The PDK used here is ASAP7 with modified .lib files: the timing, capacitance and power values were changed, while the .lef, .gds and wire RC files are unchanged. All results below are for the modified .lib, and differ from what the original PDK gives.

File: src/rtl/usb_rx_pkg.sv
// Shared constants for the USB receive clock/data recovery path.
// Latency: n/a (constants and a pure helper function only).
// Backpressure: n/a.
package usb_rx_pkg;

  // Sampling slots per bit period, and the bit period in fast clock cycles
  localparam int SLOTS         = 5;
  localparam int BIT_PERIOD    = 10;

  // Decoded 1s allowed before a stuffed 0 must follow
  localparam int STUFF_LEN_DEF = 6;

  // Idle line level (J state), also the NRZI reference after reset/flush
  localparam logic J_LEVEL     = 1'b1;

  // Phase-clock bit that produces each slot, listed in time order (slot 0 first)
  localparam int SLOT_BIT [SLOTS] = '{0, 4, 3, 2, 1};

  // Window alignment: wait for a slot0 strobe, then collect whole windows
  typedef enum logic {
    ALIGN_WAIT = 1'b0,
    ALIGN_RUN  = 1'b1
  } align_state_e;

  // Sample slot chosen for a given best edge boundary: two slots past the edge
  function automatic logic [2:0] phase_of(input logic [2:0] best);
    phase_of = (best >= 3'd3) ? (best - 3'd3) : (best + 3'd2);
  endfunction

endpackage

File: src/rtl/rx_bit_unstuff.sv
// NRZI decode of one raw bit per window followed by bit-stuff removal/checking.
// Latency: 1 cycle from raw_vld to bit_vld/stuff_err (registered).
// Backpressure: none; one raw bit in, at most one decoded bit out, en=0 flushes.
module rx_bit_unstuff
  import usb_rx_pkg::*;
#(
  parameter int STUFF_LEN = STUFF_LEN_DEF
) (
  input  logic clock,
  input  logic reset,
  input  logic en,
  input  logic raw_bit,
  input  logic raw_vld,
  output logic bit_dat,
  output logic bit_vld,
  output logic stuff_err
);

  localparam int ONES_W = $clog2(STUFF_LEN + 1);

  logic              last_q;
  logic [ONES_W-1:0] ones_q;
  logic              dat_q;
  logic              vld_q;
  logic              err_q;
  logic              decoded;

  // NRZI: no change on the line is a 1, a change is a 0
  assign decoded = (raw_bit == last_q);

  // Track line history and run length of 1s; drop the bit after a full run
  always_ff @(posedge clock) begin
    if (reset || !en) begin
      last_q <= J_LEVEL;
      ones_q <= '0;
      dat_q  <= 1'b0;
      vld_q  <= 1'b0;
      err_q  <= 1'b0;
    end else begin
      vld_q <= 1'b0;
      err_q <= 1'b0;
      if (raw_vld) begin
        last_q <= raw_bit;
        if (ones_q < ONES_W'(STUFF_LEN)) begin
          vld_q  <= 1'b1;
          dat_q  <= decoded;
          ones_q <= decoded ? (ones_q + 1'b1) : '0;
        end else begin
          // This slot must carry the stuffed 0; a 1 here is a violation
          ones_q <= '0;
          err_q  <= decoded;
        end
      end
    end
  end

  // Gating by en kills a pulse already sitting in the output register
  assign bit_dat   = dat_q;
  assign bit_vld   = vld_q & en;
  assign stuff_err = err_q & en;

endmodule

File: src/rtl/usb_rx_cdr.sv
// Oversampling CDR: 5 phase strobes per bit, edge histogram picks the centre sample, then NRZI/unstuff.
// Latency: rx_valid/rx_data/rx_stuff_err 2 cycles after the slot4 strobe cycle.
// Backpressure: none; at most one output bit per 10-cycle window, rx_en=0 flushes all state.
module usb_rx_cdr
  import usb_rx_pkg::*;
#(
  parameter int CNT_W     = 4,
  parameter int STUFF_LEN = STUFF_LEN_DEF
) (
  input  logic       clock,
  input  logic       reset,
  input  logic [4:0] clock_x5,
  input  logic       rx_d,
  input  logic       rx_en,
  output logic       rx_data,
  output logic       rx_valid,
  output logic       rx_stuff_err,
  output logic [2:0] rx_phase
);

  // A counter holding this value would hit all-ones on its next increment
  localparam logic [CNT_W-1:0] HIST_TOP = CNT_W'((1 << CNT_W) - 2);

  logic [4:0]       ph_q;
  logic [4:0]       chg;
  logic             stb;
  logic [2:0]       stb_slot;
  align_state_e     state_q;
  align_state_e     state_d;
  logic             cap;
  logic [SLOTS-1:0] s_q;
  logic             s4_prev_q;
  logic             win_done_q;
  logic             win_vld;
  logic [CNT_W-1:0] hist_q [SLOTS];
  logic [CNT_W-1:0] hist_max;
  logic [SLOTS-1:0] trans;
  logic             rescale;
  logic [2:0]       best_q;
  logic [2:0]       best_d;
  logic             raw_bit;

  assign chg     = clock_x5 ^ ph_q;
  assign win_vld = win_done_q & rx_en;

  // Previous phase-clock levels; any bit difference is a sampling strobe
  always_ff @(posedge clock) begin
    if (reset) ph_q <= 5'b0;
    else       ph_q <= clock_x5;
  end

  // Map the changed phase bit to its slot; on multiple changes the lowest slot wins
  always_comb begin
    stb      = 1'b0;
    stb_slot = 3'd0;
    for (int i = SLOTS - 1; i >= 0; i--) begin
      if (chg[SLOT_BIT[i]]) begin
        stb      = 1'b1;
        stb_slot = 3'(i);
      end
    end
  end

  // Alignment state register
  always_ff @(posedge clock) begin
    if (reset) state_q <= ALIGN_WAIT;
    else       state_q <= state_d;
  end

  // Start capturing only at a slot0 strobe so every window is slot0..slot4
  always_comb begin
    state_d = state_q;
    cap     = 1'b0;
    if (!rx_en) begin
      state_d = ALIGN_WAIT;
    end else begin
      case (state_q)
        ALIGN_WAIT: begin
          if (stb && (stb_slot == 3'd0)) begin
            state_d = ALIGN_RUN;
            cap     = 1'b1;
          end
        end
        ALIGN_RUN: cap = stb;
        default:   state_d = ALIGN_WAIT;
      endcase
    end
  end

  // Capture line samples per slot; the slot4 capture closes the window
  always_ff @(posedge clock) begin
    if (reset) begin
      s_q        <= {SLOTS{J_LEVEL}};
      win_done_q <= 1'b0;
    end else begin
      win_done_q <= cap && (stb_slot == 3'(SLOTS - 1));
      if (cap) s_q[stb_slot] <= rx_d;
    end
  end

  // Which boundaries saw an edge this window, and whether any counter would saturate
  always_comb begin
    trans    = '0;
    rescale  = 1'b0;
    trans[0] = s4_prev_q ^ s_q[0];
    for (int b = 1; b < SLOTS; b++) trans[b] = s_q[b-1] ^ s_q[b];
    for (int b = 0; b < SLOTS; b++) begin
      if (trans[b] && (hist_q[b] == HIST_TOP)) rescale = 1'b1;
    end
  end

  // Edge histogram; halving all bins together keeps their ratios
  always_ff @(posedge clock) begin
    if (reset || !rx_en) begin
      for (int b = 0; b < SLOTS; b++) hist_q[b] <= '0;
      s4_prev_q <= J_LEVEL;
    end else if (win_vld) begin
      s4_prev_q <= s_q[SLOTS-1];
      for (int b = 0; b < SLOTS; b++) begin
        hist_q[b] <= (rescale ? (hist_q[b] >> 1) : hist_q[b]) + CNT_W'(trans[b]);
      end
    end
  end

  // Argmax of the histogram; the current choice is sticky on ties
  always_comb begin
    hist_max = hist_q[0];
    best_d   = 3'd0;
    for (int b = 1; b < SLOTS; b++) begin
      if (hist_q[b] > hist_max) begin
        hist_max = hist_q[b];
        best_d   = 3'(b);
      end
    end
    if (hist_q[best_q] == hist_max) best_d = best_q;
  end

  // Selected boundary; it settles long before the next window completes
  always_ff @(posedge clock) begin
    if (reset || !rx_en) best_q <= 3'd0;
    else                 best_q <= best_d;
  end

  assign rx_phase = phase_of(best_q);
  assign raw_bit  = s_q[rx_phase];

  rx_bit_unstuff #(
    .STUFF_LEN (STUFF_LEN)
  ) u_unstuff (
    .clock     (clock),
    .reset     (reset),
    .en        (rx_en),
    .raw_bit   (raw_bit),
    .raw_vld   (win_vld),
    .bit_dat   (rx_data),
    .bit_vld   (rx_valid),
    .stuff_err (rx_stuff_err)
  );

endmodule

File: config.mk
export PLATFORM = asap7
export DESIGN_NAME = usb_rx_cdr
export DESIGN_NICKNAME = d
export VERILOG_FILES = /design/src/rtl/usb_rx_pkg.sv /design/src/rtl/rx_bit_unstuff.sv /design/src/rtl/usb_rx_cdr.sv
export SDC_FILE = /design/constraint.sdc
export NUM_CORES = 1
export LEC_CHECK = 0
export ABC_AREA = 1
export BUFFER_PORTS_ARGS = -buffer_cell BUFx2_ASAP7_75t_R
export CORE_AREA = 3 3 13.4 15.7
export CORNER = TC
export CTS_CLUSTER_SIZE = 28
export DETAILED_ROUTE_END_ITERATION = 6
export DIE_AREA = 0 0 16.4 18.7
export GPL_TIMING_DRIVEN = 0
export SYNTH_ARGS = -nofsm -noshare
export SYNTH_HDL_FRONTEND = slang
export SYNTH_HIERARCHICAL = 1
export SYNTH_MINIMUM_KEEP_SIZE = 0
export SYNTH_SLANG_ARGS = --single-unit
export TC_NLDM_LIB_FILES = /design/modified/asap7sc7p5t_AO_RVT_TT_nldm_211120.lib /design/modified/asap7sc7p5t_INVBUF_RVT_TT_nldm_220122.lib /design/modified/asap7sc7p5t_OA_RVT_TT_nldm_211120.lib /design/modified/asap7sc7p5t_SIMPLE_RVT_TT_nldm_211120.lib /design/modified/asap7sc7p5t_SEQ_RVT_TT_nldm_220123.lib
File: constraint.sdc
# times in ps, capacitances in fF
create_clock -name clock -period 996 [get_ports clock]
set_input_delay 99.6 -clock clock [delete_from_list [all_inputs] [get_ports clock]]
set_output_delay 99.6 -clock clock [all_outputs]
set_load 1 [all_outputs]
File: asap7_excerpts/config.mk
# Excerpt of asap7/config.mk
# A value set with ?= is a default, which the design's own settings replace.
export DONT_USE_CELLS          = *x1p*_ASAP7* *xp*_ASAP7*
export DONT_USE_CELLS          += SDF* ICG*
export PLACE_DENSITY ?= 0.60
export MIN_ROUTING_LAYER       ?= M2
export MIN_CLK_ROUTING_LAYER   ?= M4
export MAX_ROUTING_LAYER       ?= M7
File: asap7_excerpts/tech.lef
# Excerpt of asap7/lef/asap7_tech_1x_201209.lef
LAYER M1
  TYPE ROUTING ;
  DIRECTION VERTICAL ;
  PITCH 0.036 ;
  WIDTH 0.018 ;
END M1
LAYER M2
  TYPE ROUTING ;
  DIRECTION HORIZONTAL ;
  WIDTH 0.018 ;
  PITCH 0.045 0.036 ;
END M2
LAYER M3
  TYPE ROUTING ;
  DIRECTION VERTICAL ;
  PITCH 0.036 ;
  WIDTH 0.018 ;
END M3
LAYER M4
  TYPE ROUTING ;
  DIRECTION HORIZONTAL ;
  PITCH 0.048 ;
  WIDTH 0.024 ;
END M4
LAYER M5
  TYPE ROUTING ;
  DIRECTION VERTICAL ;
  PITCH 0.048 ;
  WIDTH 0.024 ;
END M5
LAYER M6
  TYPE ROUTING ;
  DIRECTION HORIZONTAL ;
  PITCH 0.064 ;
  WIDTH 0.032 ;
END M6
LAYER M7
  TYPE ROUTING ;
  DIRECTION VERTICAL ;
  PITCH 0.064 ;
  WIDTH 0.032 ;
  TYPE ROUTING ;
  DIRECTION VERTICAL ;
END M7
# Excerpt of asap7/lef/asap7sc7p5t_28_R_1x_220121a.lef
SITE asap7sc7p5t
  CLASS CORE ;
  SIZE 0.054 BY 0.270 ;
END asap7sc7p5t
File: asap7_excerpts/setRC.tcl
# Excerpt of asap7/setRC.tcl
# kohm/um and fF/um, for estimates until the routed wires are extracted.
set_layer_rc -layer M2 -resistance 4.62311E-02 -capacitance 1.84542E-01
set_layer_rc -layer M3 -resistance 3.63251E-02 -capacitance 1.53955E-01
set_layer_rc -layer M4 -resistance 2.03083E-02 -capacitance 1.89434E-01
set_layer_rc -layer M5 -resistance 1.93005E-02 -capacitance 1.71593E-01
set_layer_rc -layer M6 -resistance 1.18619E-02 -capacitance 1.76146E-01
set_layer_rc -layer M7 -resistance 1.25311E-02 -capacitance 1.47030E-01
set_wire_rc -signal -resistance 3.23151E-02 -capacitance 1.73323E-01
set_wire_rc -clock -resistance 5.13971E-02 -capacitance 1.44549E-01
File: asap7_excerpts/modified/cells.lib
/* Modified .lib (not the original ASAP7 values) */
/* An excerpt, not the whole library; the values are the modified ones that the flow read. It holds,
   for a selection of cell families, the type with the most instances after synthesis. It also
   covers part of the worst setup path after layout. Some of that path's arcs have their delay
   table, with only the index points near the path's slews and loads. Of an arc's conditions, only
   those that set its delay on the path are kept. The other tables are samples, cut to their first
   index points. Units and nominal conditions, the same in each file, are given once. Other cells,
   attributes and tables are omitted. */
/* /design/modified/asap7sc7p5t_AO_RVT_TT_nldm_211120.lib (modified) */
library (asap7sc7p5t_AO_RVT_TT_nldm_211120) {
  delay_model : table_lookup;
  capacitive_load_unit (1,ff);
  leakage_power_unit : "1pW";
  time_unit : "1ps";
  voltage_unit : "1V";
  input_threshold_pct_fall : 50;
  input_threshold_pct_rise : 50;
  nom_voltage : 0.7;
  output_threshold_pct_fall : 50;
  output_threshold_pct_rise : 50;
  slew_lower_threshold_pct_fall : 10;
  slew_lower_threshold_pct_rise : 10;
  slew_upper_threshold_pct_fall : 90;
  slew_upper_threshold_pct_rise : 90;
  lu_table_template (delay_template_7x7_x1) {
    variable_1 : input_net_transition;
    variable_2 : total_output_net_capacitance;
  }
  cell (AO21x1_ASAP7_75t_R) {
    area : 0.08748;
    leakage_power () {
      value : 77.6531;
    }
    pin (Y) {
      direction : output;
      function : "(A1 * A2) + (B)";
    }
    pin (A1) {
      direction : input;
      capacitance : 0.389217;
    }
    pin (A2) {
      direction : input;
      capacitance : 0.399014;
    }
    pin (B) {
      direction : input;
      capacitance : 0.399516;
    }
  }
  cell (AOI21x1_ASAP7_75t_R) {
    area : 0.11664;
    pin (Y) {
      direction : output;
      function : "(!A1 * !B) + (!A2 * !B)";
      timing () {
        related_pin : "B";
        timing_sense : negative_unate;
        timing_type : combinational;
        when : "(A1 * !A2)";
        cell_fall (delay_template_7x7_x1) {
          index_1 ("20, 40");
          index_2 ("2.88, 5.76, 11.52");
          values ( \
            "12.6406, 17.8951, 28.2141", \
            "16.9061, 23.196, 33.5444" \
          );
        }
      }
    }
    pin (A1) {
      direction : input;
      capacitance : 0.778764;
    }
    pin (A2) {
      direction : input;
      capacitance : 0.674302;
    }
    pin (B) {
      direction : input;
      capacitance : 0.794059;
    }
  }
}
/* /design/modified/asap7sc7p5t_INVBUF_RVT_TT_nldm_220122.lib (modified) */
library (asap7sc7p5t_INVBUF_RVT_TT_nldm_211120) {
  lu_table_template (delay_template_7x7_x1) {
    variable_1 : input_net_transition;
    variable_2 : total_output_net_capacitance;
  }
  power_lut_template (power_template_7x7_x1) {
    variable_1 : input_transition_time;
    variable_2 : total_output_net_capacitance;
  }
  cell (BUFx2_ASAP7_75t_R) {
    area : 0.0729;
    leakage_power () {
      value : 76.3986;
    }
    pin (Y) {
      direction : output;
      function : "A";
      timing () {
        related_pin : "A";
        timing_sense : positive_unate;
        timing_type : combinational;
        cell_rise (delay_template_7x7_x1) {
          index_1 ("5, 10, 20");
          index_2 ("1.44, 2.88");
          values ( \
            "19.5386, 23.364", \
            "21.5895, 25.3346", \
            "25.3168, 29.0871" \
          );
        }
      }
    }
    pin (A) {
      direction : input;
      capacitance : 0.357967;
    }
  }
  cell (INVx1_ASAP7_75t_R) {
    area : 0.04374;
    leakage_power () {
      value : 30.6953;
    }
    pin (Y) {
      direction : output;
      function : "!A";
      internal_power () {
        related_pin : "A";
        rise_power (power_template_7x7_x1) {
          index_1 ("5, 10, 20");
          index_2 ("0.72, 1.44, 2.88");
          values ( \
            "0.18358, 0.188383, 0.191628", \
            "0.175518, 0.180049, 0.181437", \
            "0.172691, 0.175556, 0.18125" \
          );
        }
      }
    }
    pin (A) {
      direction : input;
      capacitance : 0.489743;
    }
  }
  cell (INVx2_ASAP7_75t_R) {
    area : 0.05832;
    pin (Y) {
      direction : output;
      function : "!A";
      timing () {
        related_pin : "A";
        timing_sense : negative_unate;
        timing_type : combinational;
        cell_rise (delay_template_7x7_x1) {
          index_1 ("5, 10, 20");
          index_2 ("1.44, 2.88, 5.76");
          values ( \
            "5.45451, 7.90838, 12.7719", \
            "6.95465, 9.39742, 14.2303", \
            "9.29939, 12.4481, 17.4556" \
          );
        }
      }
    }
    pin (A) {
      direction : input;
      capacitance : 0.94232;
    }
  }
}
/* /design/modified/asap7sc7p5t_OA_RVT_TT_nldm_211120.lib (modified) */
library (asap7sc7p5t_OA_RVT_TT_nldm_211120) {
  lu_table_template (delay_template_7x7_x1) {
    variable_1 : input_net_transition;
    variable_2 : total_output_net_capacitance;
  }
  cell (OAI21x1_ASAP7_75t_R) {
    area : 0.11664;
    leakage_power () {
      value : 77.0468;
    }
    pin (Y) {
      direction : output;
      function : "(!A1 * !A2) + (!B)";
      timing () {
        related_pin : "A2";
        timing_sense : negative_unate;
        timing_type : combinational;
        cell_rise (delay_template_7x7_x1) {
          index_1 ("5, 10");
          index_2 ("2.88, 5.76");
          values ( \
            "12.4058, 19.7681", \
            "13.3209, 20.7026" \
          );
        }
      }
    }
    pin (A1) {
      direction : input;
      capacitance : 0.901044;
    }
    pin (A2) {
      direction : input;
      capacitance : 0.771523;
    }
    pin (B) {
      direction : input;
      capacitance : 1.01306;
    }
  }
}
/* /design/modified/asap7sc7p5t_SIMPLE_RVT_TT_nldm_211120.lib (modified) */
library (asap7sc7p5t_SIMPLE_RVT_TT_nldm_211120) {
  lu_table_template (delay_template_7x7_x1) {
    variable_1 : input_net_transition;
    variable_2 : total_output_net_capacitance;
  }
  power_lut_template (power_template_7x7_x1) {
    variable_1 : input_transition_time;
    variable_2 : total_output_net_capacitance;
  }
  cell (AND2x2_ASAP7_75t_R) {
    area : 0.08748;
    leakage_power () {
      value : 83.8802;
    }
    pin (Y) {
      direction : output;
      function : "(A * B)";
      timing () {
        related_pin : "A";
        timing_sense : positive_unate;
        timing_type : combinational;
        cell_rise (delay_template_7x7_x1) {
          index_1 ("5, 10, 20");
          index_2 ("1.44, 2.88");
          values ( \
            "19.033, 22.5426", \
            "20.2194, 23.7184", \
            "22.4805, 25.9736" \
          );
        }
      }
    }
    pin (A) {
      direction : input;
      capacitance : 0.454326;
    }
    pin (B) {
      direction : input;
      capacitance : 0.494743;
    }
  }
  cell (NAND2x1_ASAP7_75t_R) {
    area : 0.08748;
    leakage_power () {
      value : 62.0401;
    }
    pin (Y) {
      direction : output;
      function : "(!A) + (!B)";
      timing () {
        related_pin : "A";
        timing_sense : negative_unate;
        timing_type : combinational;
        cell_rise (delay_template_7x7_x1) {
          index_1 ("5, 10");
          index_2 ("0.72, 1.44, 2.88");
          values ( \
            "10.1696, 13.0745, 18.7403", \
            "11.8506, 14.8509, 20.4979" \
          );
        }
      }
    }
    pin (A) {
      direction : input;
      capacitance : 0.732735;
    }
    pin (B) {
      direction : input;
      capacitance : 0.732845;
    }
  }
  cell (NOR2x1_ASAP7_75t_R) {
    area : 0.08748;
    leakage_power () {
      value : 36.9283;
    }
    pin (Y) {
      direction : output;
      function : "(!A * !B)";
      internal_power () {
        related_pin : "B";
        rise_power (power_template_7x7_x1) {
          index_1 ("5, 10");
          index_2 ("0.72, 1.44, 2.88");
          values ( \
            "0.2258, 0.230225, 0.233405", \
            "0.218641, 0.225451, 0.22734" \
          );
        }
      }
    }
    pin (A) {
      direction : input;
      capacitance : 0.720979;
    }
    pin (B) {
      direction : input;
      capacitance : 0.73237;
    }
  }
  cell (NOR2x2_ASAP7_75t_R) {
    area : 0.1458;
    pin (Y) {
      direction : output;
      function : "(!A * !B)";
      timing () {
        related_pin : "A";
        timing_sense : negative_unate;
        timing_type : combinational;
        cell_fall (delay_template_7x7_x1) {
          index_1 ("10, 20, 40");
          index_2 ("1.44, 2.88, 5.76");
          values ( \
            "6.68653, 8.25978, 11.3435", \
            "8.69536, 10.5126, 13.6099", \
            "11.5539, 14.0226, 17.916" \
          );
        }
      }
    }
    pin (A) {
      direction : input;
      capacitance : 1.39017;
    }
    pin (B) {
      direction : input;
      capacitance : 1.4766;
    }
  }
  cell (OR2x2_ASAP7_75t_R) {
    area : 0.08748;
    leakage_power () {
      value : 97.6209;
    }
    pin (Y) {
      direction : output;
      function : "(A) + (B)";
      timing () {
        related_pin : "A";
        timing_sense : positive_unate;
        timing_type : combinational;
        cell_rise (delay_template_7x7_x1) {
          index_1 ("5, 10, 20");
          index_2 ("1.44, 2.88, 5.76");
          values ( \
            "18.877, 22.3191, 28.4765", \
            "20.6769, 24.1353, 30.2956", \
            "24.1125, 27.5262, 33.684" \
          );
        }
      }
    }
    pin (A) {
      direction : input;
      capacitance : 0.334433;
    }
    pin (B) {
      direction : input;
      capacitance : 0.343704;
    }
  }
  cell (XOR2x2_ASAP7_75t_R) {
    area : 0.16038;
    leakage_power () {
      value : 114.862;
    }
    pin (Y) {
      direction : output;
      function : "(A * !B) + (!A * B)";
      timing () {
        related_pin : "A";
        timing_sense : positive_unate;
        timing_type : combinational;
        when : "!B";
        cell_rise (delay_template_7x7_x1) {
          index_1 ("5, 10");
          index_2 ("1.44, 2.88");
          values ( \
            "23.7412, 27.7677", \
            "24.9845, 29.0082" \
          );
        }
      }
    }
    pin (A) {
      direction : input;
      capacitance : 0.73667;
    }
    pin (B) {
      direction : input;
      capacitance : 0.777625;
    }
  }
}
/* /design/modified/asap7sc7p5t_SEQ_RVT_TT_nldm_220123.lib (modified) */
library (asap7sc7p5t_SEQ_RVT_TT_nldm_220123) {
  lu_table_template (delay_template_7x7) {
    variable_1 : input_net_transition;
    variable_2 : total_output_net_capacitance;
  }
  power_lut_template (passive_power_template_7x1) {
    variable_1 : input_transition_time;
  }
  cell (DFFHQNx1_ASAP7_75t_R) {
    area : 0.2916;
    leakage_power () {
      value : 158.519;
    }
    pin (QN) {
      direction : output;
      function : "IQN";
      timing () {
        related_pin : "CLK";
        timing_sense : non_unate;
        timing_type : rising_edge;
        cell_fall (delay_template_7x7) {
          index_1 ("20, 40");
          index_2 ("1.44, 2.88, 5.76");
          values ( \
            "38.3912, 44.1285, 52.705", \
            "42.2755, 48.0116, 56.5897" \
          );
        }
      }
    }
    pin (CLK) {
      direction : input;
      capacitance : 0.465241;
      internal_power () {
        when : "(!D * !QN)";
        fall_power (passive_power_template_7x1) {
          index_1 ("5, 10");
          values ( \
            "0.877971, 0.87272" \
          );
        }
      }
    }
    pin (D) {
      direction : input;
      capacitance : 0.547646;
    }
    ff (IQN,IQNN) {
      clocked_on : "CLK";
      next_state : "!D";
    }
  }
}
The following results are with the modified .lib, not the original.
## Use of the excerpt's cells after synthesis

Instances and area:

| cell type | count | total area (sq um) |
|---|---|---|
| NOR2x1 | 95 | 8.311 |
| INVx1 | 77 | 3.368 |
| DFFHQNx1 | 46 | 13.414 |
| BUFx2 | 39 | 2.843 |
| AO21x1 | 36 | 3.149 |
| NAND2x1 | 25 | 2.187 |
| OAI21x1 | 21 | 2.449 |
| AOI21x1 | 14 | 1.633 |
| XOR2x2 | 13 | 2.085 |
| NOR2x2 | 13 | 1.895 |
| AND2x2 | 10 | 0.875 |
| OR2x2 | 5 | 0.437 |
| INVx2 | 5 | 0.292 |
| other types (20) | 108 | 13.968 |
| total | 507 | 56.906 |

## Worst setup path after layout, arc by arc

With extracted wires. A load is pins plus wire; the timer also models wire resistance, so a delay can differ from the table's value at that load.

- Path type: flip-flop to flip-flop
- Launch clock arrival: 65.1 ps

Arcs:

| cell type | timing arc | edge in and out | input wire delay (ps) | input transition (ps) | load (fF) | cell delay (ps) | output arrival (ps) |
|---|---|---|---|---|---|---|---|
| DFFHQNx1 | CLK -> QN | rise -> fall | 0.0 | 30.4 | 3.85 | 48.8 | 113.9 |
| INVx1 | A -> Y | fall -> rise | 0.2 | 29.6 | 4.78 | 26.7 | 140.9 |
| NOR2x1 | B -> Y | rise -> fall | 0.7 | 40.9 | 0.82 | 10.2 | 151.8 |
| NOR2x1 | B -> Y | fall -> rise | 0.1 | 10.1 | 1.52 | 8.3 | 160.2 |
| INVx1 | A -> Y | rise -> fall | 0.1 | 11.5 | 0.85 | 7.2 | 167.5 |
| AOI21x1 | A1 -> Y | fall -> rise | 0.1 | 7.5 | 6.22 | 23.2 | 190.8 |
| NOR2x1 | B -> Y | rise -> fall | 0.4 | 45.1 | 1.48 | 13.1 | 204.3 |
| NOR2x2 | A -> Y | fall -> rise | 0.1 | 13.7 | 2.98 | 9.5 | 213.9 |
| INVx2 | A -> Y | rise -> fall | 0.3 | 12.2 | 0.82 | 5.6 | 219.7 |
| OAI21x1 | A2 -> Y | fall -> rise | 0.1 | 5.0 | 3.64 | 14.2 | 234.0 |
| AOI21x1 | B -> Y | rise -> fall | 0.4 | 25.9 | 5.48 | 18.7 | 253.0 |
| NOR2x1 | B -> Y | fall -> rise | 0.5 | 29.2 | 1.75 | 12.3 | 265.9 |
| [6 not listed] | - | - | - | - | - | - | - |
| NOR2x1 | B -> Y | rise -> fall | 0.1 | 7.7 | 2.59 | 9.2 | 343.7 |
| NOR2x2 | B -> Y | fall -> rise | 0.3 | 15.1 | 1.80 | 7.6 | 351.6 |
| NOR2x1 | A -> Y | rise -> fall | 0.1 | 9.9 | 0.81 | 6.9 | 358.6 |
| AOI21x1 | A2 -> Y | fall -> rise | 0.1 | 7.1 | 6.50 | 24.0 | 382.7 |
| INVx3 | A -> Y | rise -> fall | 0.6 | 47.2 | 3.34 | 13.6 | 396.9 |
| NOR2x1 | B -> Y | fall -> rise | 0.3 | 15.6 | 1.00 | 8.0 | 405.1 |
| NOR3x1 | A -> Y | rise -> fall | 0.1 | 9.6 | 1.43 | 8.0 | 413.2 |
| NOR2x2 | A -> Y | fall -> rise | 0.1 | 12.5 | 3.04 | 9.4 | 422.7 |
| NOR2x2 | A -> Y | rise -> fall | 0.4 | 12.2 | 2.70 | 8.5 | 431.5 |
| INVx2 | A -> Y | fall -> rise | 0.2 | 9.7 | 1.57 | 7.0 | 438.7 |
| NOR2x1 | B -> Y | rise -> fall | 0.1 | 8.0 | 1.43 | 6.9 | 445.7 |
| NOR2x2 | A -> Y | fall -> rise | 0.1 | 10.7 | 1.46 | 7.1 | 452.9 |

- Arrival: 453.0 ps
- Data required time: 1054.3 ps
- Slack: 601.4 ps

The following results are with the modified .lib, not the original.
==> key figures <==
Status
  • Status: completed

STA
  • Worst slew margin: 79.8%
  • Worst-Margin Slew: 64.8 ps
  • Count of endpoints failing setup in the final report: 0
  • Max-slew violation count: 0
  • Maximum clock frequency: 2530 MHz
  • Fin. Hold Viols: 0
  • Unrepaired setup endpoints after global routing: false
  • Min cycle time layout: 395 ps
  • Final worst path period share: 39.6%
  • Post-route setup TNS: 0 ps
  • Final Skew: 4.47 ps

Logic synthesis
  • Yosys cell types: 33
  • Synth area leaders: DFFHQNx1, NOR2x1, NOR3x1
  • Count leader, synth: NOR2x1
  • Synth Register Bits: 46
  • Cell Area, Synth: 56.9 um2
  • Mapped Avg Cell Area: 0.112 um2
  • Top-area cell type share of the netlist area: 23.6%
  • Syn_nets: 516
  • Post-synthesis instance total: 507
  • Ys async rst share: 0%
  • Largest area contributor in the netlist: DFFHQNx1
  • Most used DFF post-synth: DFFHQNx1
  • Top cells by instance count after synthesis: NOR2x1, INVx1, DFFHQNx1
  • Post-synthesis sequential area ratio: 23.6%
  • Synth warn: 36

Clocking
  • CTS buffer count: 5
  • Clk pin slew, worst setup/hold paths: 33 ps
  • Clock net sink count: 46
  • CTS tree: done
  • Clk buf depth: 2
  • CTS root buffer: BUFx4
  • Cts hold-fix bufs: 0
  • Clock latency on the worst-skew pair: 66 ps
  • Number of H-tree levels: 2
  • Post-CTS Setup Bufs: 0
  • Post-CTS sizing: 0

Cells and area
  • Layout cell share with drive strength beyond 1: 26.8%
  • Syn-to-layout area delta: 7.92%
  • Fin nets: 537
  • Ant. Diodes: 0
  • Final cell count without fillers: 621

Placed design
  • Port Buf Inserts: 14
  • Post-DP HPWL: 901 um
  • GPL Wtd Cong: 0.548
  • Placed cells: 613

Routing
  • Via count: 3,918
  • DR pass1 iterations: 3
  • Drt initial violations: 69
  • M4 wire len: 76 um
  • Remaining routing DRC violations: 0
  • Wirelength per Cell: 1.77 um
  • Via-to-Cell Ratio: 6.31
  • DRT antenna net count: 0
  • WL M3: 595 um
  • Routed WL: 1.10 mm
  • Wire length on M2: 414 um

GRT
  • Number of global-route vias before repair: 3,820
  • GRT Total Usage: 4.42%
  • First-pass GRT wire length: 1.79 mm
  • Gr ovfl total: 0
  • Largest net degree at the start of global routing: 16

Hold path
  • WHS Path Cells: 1
  • Hold Path Class: register to register

Run
  • Max-cap viol count: 0

Power
  • PwrDens: 2010 nW/um2
  • Maximum vdd drop: 764 uV
  • P_leak: 35.5 nW

Floorplanning
  • Die area: 307 um2
  • Core Area: 129 um2
  • Die height: 18.7 um
  • Starting Density: 44.2%
  • Num rows: 46
  • Width of the chip: 16.4 um
  • # IOs: 15

Setup path
  • Worst reg2reg startpoint: hist_q[0][1]$_SDFFCE_PN0P_
  • Critical Path AT: 453 ps
  • CP most frequent cell: NOR2x1
  • CP max-delay cell: DFFHQNx1
  • Crit path largest cell delay: 49 ps
  • Worst R2R Path Depth: 29
  • Critical Path RT: 1054 ps
  • R2r setup slk: 601 ps
  • CP Capture Type: register
  • Critical Path Fanout Max: 8
  • CP startpoint: hist_q[0][1]$_SDFFCE_PN0P_
  • Crit path launch type: register
  • Setup Crit Path Kind: register to register
==> placed cells by master (no fill, tap or decap), types with 17 or more instances in the layout <==
cell	Yosys	final
OAI21x1	21	21
DFFHQNx1	46	46
AO32x1	20	20
NOR3x1	34	34
NAND2x1	25	25
BUFx2	39	53
OA21x2	17	17
NOR2x1	95	95
INVx1	77	77
AO21x1	36	36
==> per-stage QoR <==
step	worst slack [ps]	power, mW	instance area (um2)	util, %	hold WS (ps)
after floorplan	642	0.0962	56.9	-	34.7
after global placement	608	0.0978	60.6	47.1	35.7
after detailed placement	605	0.0980	60.6	47.1	36.2
after CTS	601	0.124	61.4	47.7	35.2
after global routing	577	0.126	61.4	47.7	36.0
final	601	0.123	61.4	47.7	34.9
==> critical path: cells and delay by family, from the launching register on <==
| family | cells | cell delay (ps) |
|---|---|---|
| buffers and inverters | 7 | 77 |
| flip-flops | 1 | 49 |
| AO/OA/AOI/OAI | 5 | 105 |
| AND/OR/NAND/NOR | 17 | 150 |
==> how the worst min path moves through the flow <==
stage                                       start                       endpoint
floorplan           u_unstuff/last_q$_SDFFE_PP1P_  u_unstuff/last_q$_SDFFE_PP1P_
global placement    u_unstuff/last_q$_SDFFE_PP1P_  u_unstuff/last_q$_SDFFE_PP1P_
detailed placement  u_unstuff/last_q$_SDFFE_PP1P_  u_unstuff/last_q$_SDFFE_PP1P_
CTS                 u_unstuff/last_q$_SDFFE_PP1P_  u_unstuff/last_q$_SDFFE_PP1P_
global route        u_unstuff/last_q$_SDFFE_PP1P_  u_unstuff/last_q$_SDFFE_PP1P_
finish              u_unstuff/last_q$_SDFFE_PP1P_  u_unstuff/last_q$_SDFFE_PP1P_
==> layer usage <==
layer	vias up	GRT usage [%]	share of wire [%]
M4	12	1.57	6.9
M5	0	0.818	1.1
M6	0	0	0
M7	-	0	0
M3	137	10.0	54
M1	1661	-	-
M2	2108	8.72	38
==> report_power, final <==
group / leakage (nW) / switching, mW / internal (mW)
clock: 0.549 / 0.0192 / 0.00999
combinational: 28.0 / 0.00420 / 0.00532
sequential: 6.95 / 0.000518 / 0.0841
total: 35.5 / 0.0239 / 0.0994
==> flip-flops by register name (all words and copies together), names as in the netlist, named ones only <==
name and cells:
u_unstuff/err_q 1, best_q 3, win_done_q 1, u_unstuff/vld_q 1, ph_q 5, state_q 1
hist_q 20, u_unstuff/last_q 1, u_unstuff/bit_dat 1, u_unstuff/ones_q 3, s4_prev_q 1, s_q 5
==> layout make-up <==
class	instances	area (um2)
inverter	88	4.17
multi-input combinational	330	35.9
fill	711	67.4
timing repair buffer	14	1.02
clock buffer	5	0.510
buffer	43	3.43
sequential	46	13.4
clock inverter	3	0.292
tap	92	2.68
==> logic make-up (layout without fill, tap and decap cells) <==
| family | after synthesis | in the layout | share of synthesized area [%] |
|---|---|---|---|
| buf+inv | 131 | 153 | 13.3 |
| flops | 46 | 46 | 23.6 |
| simple gates | 196 | 196 | 36.2 |
| compound gates | 118 | 118 | 22.4 |
| xor+xnor | 16 | 16 | 4.51 |
(Power assumes the default switching activity.)
